### config.mk
export PLATFORM = ihp-sg13g2
export DESIGN_NAME = noc_fifo_pm_rd
export DESIGN_NICKNAME = d
export VERILOG_FILES = /design/src/rtl/noc_fifo_pm_rd.sv
export SDC_FILE = /design/constraint.sdc
export NUM_CORES = 1
export LEC_CHECK = 0
export ABC_CLOCK_PERIOD_IN_PS = 2000
export BUFFER_PORTS_ARGS = -buffer_cell sg13g2_buf_4
export CAP_MARGIN = 20
export CORE_UTILIZATION = 41
export CTS_CLUSTER_DIAMETER = 80
export DETAILED_ROUTE_END_ITERATION = 8
export GPL_ROUTABILITY_DRIVEN = 0
export MAX_ROUTING_LAYER = Metal4
export PLACE_DENSITY = 0.69
export SYNTH_ARGS = -nofsm -noshare
export SYNTH_HDL_FRONTEND = slang
export SYNTH_SLANG_ARGS = --single-unit
### constraint.sdc
create_clock -name clk_i -period 2 [get_ports clk_i]
set_clock_uncertainty 0.2 [all_clocks]
set_input_delay 0.4 -clock clk_i [delete_from_list [all_inputs] [get_ports clk_i]]
set_output_delay 0.4 -clock clk_i [all_outputs]
set_load 0.05 [all_outputs]
### src/rtl/noc_fifo_pm_rd.sv
// PM-domain read side of the NoC async FIFO: Gray write-pointer sync, read pointer and one-entry output stage.
// Optional macro NOC_FIFO_PM_RD_LEVEL_EN adds a registered fill level; otherwise fill_level_o is tied to 0.
`ifndef NOC_ASYNC_FIFO_PACKET_SIZE
`define NOC_ASYNC_FIFO_PACKET_SIZE 32
`endif
`ifndef NOC_ASYNC_FIFO_AWIDTH
`define NOC_ASYNC_FIFO_AWIDTH 3
`endif

module noc_fifo_pm_rd #(
  parameter int PACKET_SIZE = `NOC_ASYNC_FIFO_PACKET_SIZE,
  parameter int AWIDTH      = `NOC_ASYNC_FIFO_AWIDTH
) (
  input  logic                   clk_i,
  input  logic                   reset_i,
  input  logic [PACKET_SIZE-1:0] noc_fifo_in_data_i,
  input  logic [AWIDTH:0]        noc_fifo_in_waddr_i,
  output logic [AWIDTH:0]        noc_fifo_in_raddr_o,
  output logic [PACKET_SIZE-1:0] pkt_data_o,
  output logic                   pkt_valid_o,
  input  logic                   pkt_ready_i,
  output logic [AWIDTH:0]        fill_level_o
);

  localparam int PW = AWIDTH + 1;

  logic [PW-1:0] wptr_meta;
  logic [PW-1:0] wptr_sync;
  logic [PW-1:0] rptr_bin;
  logic [PW-1:0] rptr_bin_next;
  logic [PW-1:0] rptr_gray;
  logic          empty;
  logic          load;

  function automatic logic [PW-1:0] bin2gray(input logic [PW-1:0] b);
    return b ^ (b >> 1);
  endfunction

  // Two-flop synchroniser for the Gray write pointer coming from the NoC clock.
  always_ff @(posedge clk_i or posedge reset_i) begin
    if (reset_i) begin
      wptr_meta <= '0;
      wptr_sync <= '0;
    end else begin
      wptr_meta <= noc_fifo_in_waddr_i;
      wptr_sync <= wptr_meta;
    end
  end

  assign empty         = (wptr_sync == rptr_gray);
  assign load          = !empty && (!pkt_valid_o || pkt_ready_i);
  assign rptr_bin_next = rptr_bin + PW'(1);

  always_ff @(posedge clk_i or posedge reset_i) begin
    if (reset_i) begin
      rptr_bin  <= '0;
      rptr_gray <= '0;
    end else if (load) begin
      rptr_bin  <= rptr_bin_next;
      rptr_gray <= bin2gray(rptr_bin_next);
    end
  end

  assign noc_fifo_in_raddr_o = rptr_gray;

  // Output stage: a load replaces the held packet, an accept with nothing behind it drains it.
  always_ff @(posedge clk_i or posedge reset_i) begin
    if (reset_i) begin
      pkt_valid_o <= 1'b0;
      pkt_data_o  <= '0;
    end else if (load) begin
      pkt_valid_o <= 1'b1;
      pkt_data_o  <= noc_fifo_in_data_i;
    end else if (pkt_ready_i) begin
      pkt_valid_o <= 1'b0;
    end
  end

`ifdef NOC_FIFO_PM_RD_LEVEL_EN
  function automatic logic [PW-1:0] gray2bin(input logic [PW-1:0] g);
    logic [PW-1:0] b;
    b[PW-1] = g[PW-1];
    for (int i = PW - 2; i >= 0; i--) begin
      b[i] = b[i+1] ^ g[i];
    end
    return b;
  endfunction

  // Entries still in the FIFO memory; the packet in the output stage is not counted.
  always_ff @(posedge clk_i or posedge reset_i) begin
    if (reset_i) begin
      fill_level_o <= '0;
    end else begin
      fill_level_o <= gray2bin(wptr_sync) - rptr_bin;
    end
  end
`else
  assign fill_level_o = '0;
`endif

endmodule
* Yosys cells after proc, flatten, opt, wreduce, memory -nomap -nowiden
Cells that the tools add are included.
Storage, ports and cells: register bits after elaboration 49, bits of input ports 39, output and inout bits 41, logic and storage cells 16
Operators by class: add/subtract/negate cells 1, equality and inequality tests 1, mux-type cells 2, bitwise gates (word level) 1, reductions and logical operators 5
Operator list (number):
- 4-bit by 1-bit adder with 4-bit output (second input constant) | 1
- 4-bit == test | 1
- 4-bit by 3-bit bitwise XOR with 4-bit output | 1
- 1-bit zero test | 2
- 1-bit 2-to-1 mux | 2
- 2-bit nonzero test | 1
- 1-bit logical AND | 1
- 1-bit logical OR | 1

* Longest topological paths before layout
depth after elaboration 4, mapped depth 6, gate-level depth less buffers 4

* Worst setup path before layout
Ideal clock, no wire load.
kind register to register, from reg rptr_gray[1], in the netlist noc_fifo_in_raddr_o[1], to reg rptr_gray[0], in the netlist noc_fifo_in_raddr_o[0], setup time 0.118 ns, arrival 1.067 ns, data required time 1.682 ns, slack 0.615 ns, cell stages (with the launch flop) 7, path buffers 2, period minus slack after synthesis 1.385 ns, cell sequence dfrbpq_1 xor2_1 nor4_2 a21oi_2 buf_8 buf_16 mux2_1
Between the ends: word-level cells in the longest chain between the ends 3
RTL lines:
- start: declaration | line 31 | logic [PW-1:0] rptr_gray;
- start signal: assignment | line 60 | rptr_gray <= bin2gray(rptr_bin_next);
- 4-bit == test | line 50 | assign empty = (wptr_sync == rptr_gray);
- 1-bit zero test | line 51 | assign load = !empty && (!pkt_valid_o || pkt_ready_i);
- 1-bit logical AND | line 51
Every way passes these cells. A chain may end at the register's enable or synchronous reset.

* Worst setup path in the final report
from reg rptr_gray[1], in the netlist noc_fifo_in_raddr_o[1], to reg pkt_data_o[18]
Between the ends: word-level cells in the longest chain between the ends 3
RTL lines:
- 4-bit == test | line 50
- 1-bit zero test | line 51
- 1-bit logical AND | line 51
- end signal: assignment | line 73 | pkt_data_o <= noc_fifo_in_data_i;
- end: declaration | line 19 | output logic [PACKET_SIZE-1:0] pkt_data_o,
Every way passes these cells.

==> results.md <==
- Hold Slack: -1.73 ps
- Number of max-fanout violations in the final report: 0
- # Post-CTS Setup Buffers: 0
- Yosys top cell area share: 67.6%
- Master of the slowest instance on the critical path: nor4_2
- Leading cell types by count after synthesis: 48 x dfrbpq_1, 29 x mux2_1, 6 x mux2_2, 6 x xor2_1, 5 x buf_1
- Antenna violations before repair: 0
- Placed cell count: 199
- Number of synthesized register bits: 48
- Initial DRC Count: 39
- Failing checks: negative hold slack
- Number of standard-cell rows in the floorplan: 23
- Worst ir drop on vdd: 4.04 mV
- Crit path arrival time: 1460 ps
- Overall power of the completed layout: 3.24 mW
- Cell area after layout: ~4600 µm²
- DR WL Metal3: between 2000 and 2500 µm
- Cell leakage power: 247 nW
- Number of gates given a new drive strength after cts: 0
- Layout Cells excl Fill: 210
- Maximum number of pins on one net before global-route repair: 9
- Largest fanout on the critical path: 8
- Required time of the worst setup path: 1900 ps
- Initial standard-cell utilization of the core: 43.6%
- Number of DRC violations after detailed routing: 0
- Slew at the pin closest to its max-slew limit: 252 ps
- Run status: finished with violations
- Area of the mapped netlist: 3480 µm²
- Worst-Skew Late Latency: ~220 ps
- Die outline area: 16100 µm²
- Count of cell types in the netlist: 18
- Clock tree from TritonCTS: done
- Ordered cell list for the critical path: xor2_1 -> nor4_2 -> a21oi_2 -> buf_1 -> buf_2 -> mux2_1
- Clock transition at the register clock pins on the worst setup and hold paths after CTS: 40 ps
- Routed Wire Length: 6070 µm
- Largest area contributor in the synthesized netlist: dfrbpq_1
- Routed wirelength normalized by instance count: 28.9 µm
- Prevailing post-synth register cell: dfrbpq_1
- Fraction of layout cells with a size suffix above 1: between 40% and 50%
- Number of slew-limit violations in the final report: 0
- Timing startpoint of the critical path: noc_fifo_in_raddr_o[1]
- Number of well taps: 0
- Routed length on Metal2: 3790 µm
- Via density: around 5.1
- GRT overflow: 0
- Cells after synthesis: 118
- Wire length on Metal4: roughly 6 µm
- Synth Area per Inst: approximately 29 µm²
- Count of endpoints failing hold in the final timing report: 2
- Signed area change from the synthesized netlist to the final layout: 33.6%
- Net count reported at finish: around 250
- Startpoint type of the worst setup path: flop
- Number of clock buffers inserted by TritonCTS: 9
- Area after detailed placement: 4480 µm²
- Drt first pass iters: 4
- Vertical extent of the die: 127 µm
- Highest routed layer: Metal4
- Pre-CTS WS: 399 ps
- Kind of end point of the critical path: flop
- Final ANT Viol Nets: 0
- I/O pin count: 80
- CTS root buf: buf_4
- Crit-path max cell delay: 260 ps
- Area inside the core boundary: 7970 µm²
- Setup Total Neg Slack: 0 ps
- Post-layout min period: 1560 ps
- Synthesis Warnings: 1
- Number of buffers on the longest clock path: 2
- Post-layout utilization of the core: 58.3%
- RSZ-0062 raised after global routing: no
- Number of buffers inserted for hold repair after clock tree synthesis: 2
- Global Route Usage Sum: 7.54%
- Number of global-route vias before repair: about 1300
- Headroom to the max-slew limit: 90.0%
- Startpoint of the most critical register-to-register path: noc_fifo_in_raddr_o[1]
- Clock sink total: 48
- Worst Hold Class: flop to flop
- Number of port buffers: between 70 and 80
- Startpoint of the tightest hold check path: wptr_meta[2]
- Antenna Diode Count: 0
- Crit share post-route: 77.8%
- Via count of the routed design: roughly 1100
- Sequential share of the synthesized area: 67.6%
- Final HPWL from detailed placement: 5090 µm
- Most used standard cell by instance count after synthesis: dfrbpq_1
- Power density over the cells: 698 nW/µm²
- Width of the die: 127 µm
- Achievable clock frequency: 0.643 GHz
- Critical path class: flop to flop
- Number of maximum-capacitance violations: 0
- Wire length of the first global-routing pass: 9170 µm
- Number of H-tree branching levels: 3
- Final number of setup-violating endpoints: 0
- Minimum setup slack in the final design: 444 ps
- Top area cells in the synthesized netlist: dfrbpq_1 68%, mux2_1 15%, buf_16 3.9%, mux2_2 3.4%, xor2_1 2.5%
-- cells in the final DEF (no fill, tap or decap) --
master,netlist,routed
nand2b_1,1,1
nor4_2,1,1
xnor2_1,4,4
a21oi_2,1,1
nand2_1,2,2
buf_2,0,2
a21oi_1,1,1
mux2_2,6,6
xor2_1,6,6
buf_4,0,84
nand3_1,1,1
nor2_1,3,3
mux2_1,29,29
dfrbpq_1,48,48
buf_1,5,10
inv_1,4,4
tielo,1,4
nor3_1,1,1
dlygate4sd3_1,0,2
-- worst paths after layout --
path | slack (ps) | endpoint | depth (start not counted)
setup reg to reg | 440 | pkt_data_o[18] | 6
min in group asynchronous | 380 | wptr_meta[2] | 3
hold / removal | -2 | wptr_sync[2] | 0
max in group asynchronous | 930 | pkt_data_o[31] | 4
setup / recovery | 440 | pkt_data_o[18] | 6
hold reg to reg | -2 | wptr_sync[2] | 0
-- worst max-delay path, delay by kind of cell (launching register included) --
kind | cells | cell delay, ps
muxes | 1 | 160
AOI/OAI and AO/OA | 1 | 170
DFF | 1 | 210
xor gates and xnor gates | 1 | 110
buffers and inverters | 2 | 320
and+or+nand+nor | 1 | 260
-- layout make-up --
type,instances,area [µm²]
tie cells,4,29.0
multi-input cells,56,900
flip-flops and latches,48,2350
fillers,405,3330
inverters,4,21.8
clock buffers,9,131
repair buffers,89,1210
-- cell families after synthesis --
family	after synthesis	share of synthesized area, %
buf+inv	13	6.26
xor+xnor	10	4.18
mux	35	18.6
other cells	1	0.209
flops	48	67.6
simple gates	9	2.45
compound gates	2	0.678
-- flip-flops by register name (all words and copies together) (netlist names) --
name	count
noc_fifo_in_raddr_o	4
pkt_valid_o	1
wptr_meta	4
wptr_sync	4
rptr_bin	3
pkt_data_o	32
-- where the power goes --
part / internal, mW / switching (mW) / total, mW
logic: 0.504 / 0.609 / 1.11
registers: 1.65 / 0.124 / 1.78
clock network: 0.165 / 0.184 / 0.350
total: 2.32 / 0.918 / 3.24
-- routing by layer --
metal	track usage, %	vias to the layer above
Metal1	-	614
Metal2	15.2	459
Metal3	7.45	2
Metal4	0	0
Metal5	-	-
No activity file was read; power rests on OpenSTA's default activity.
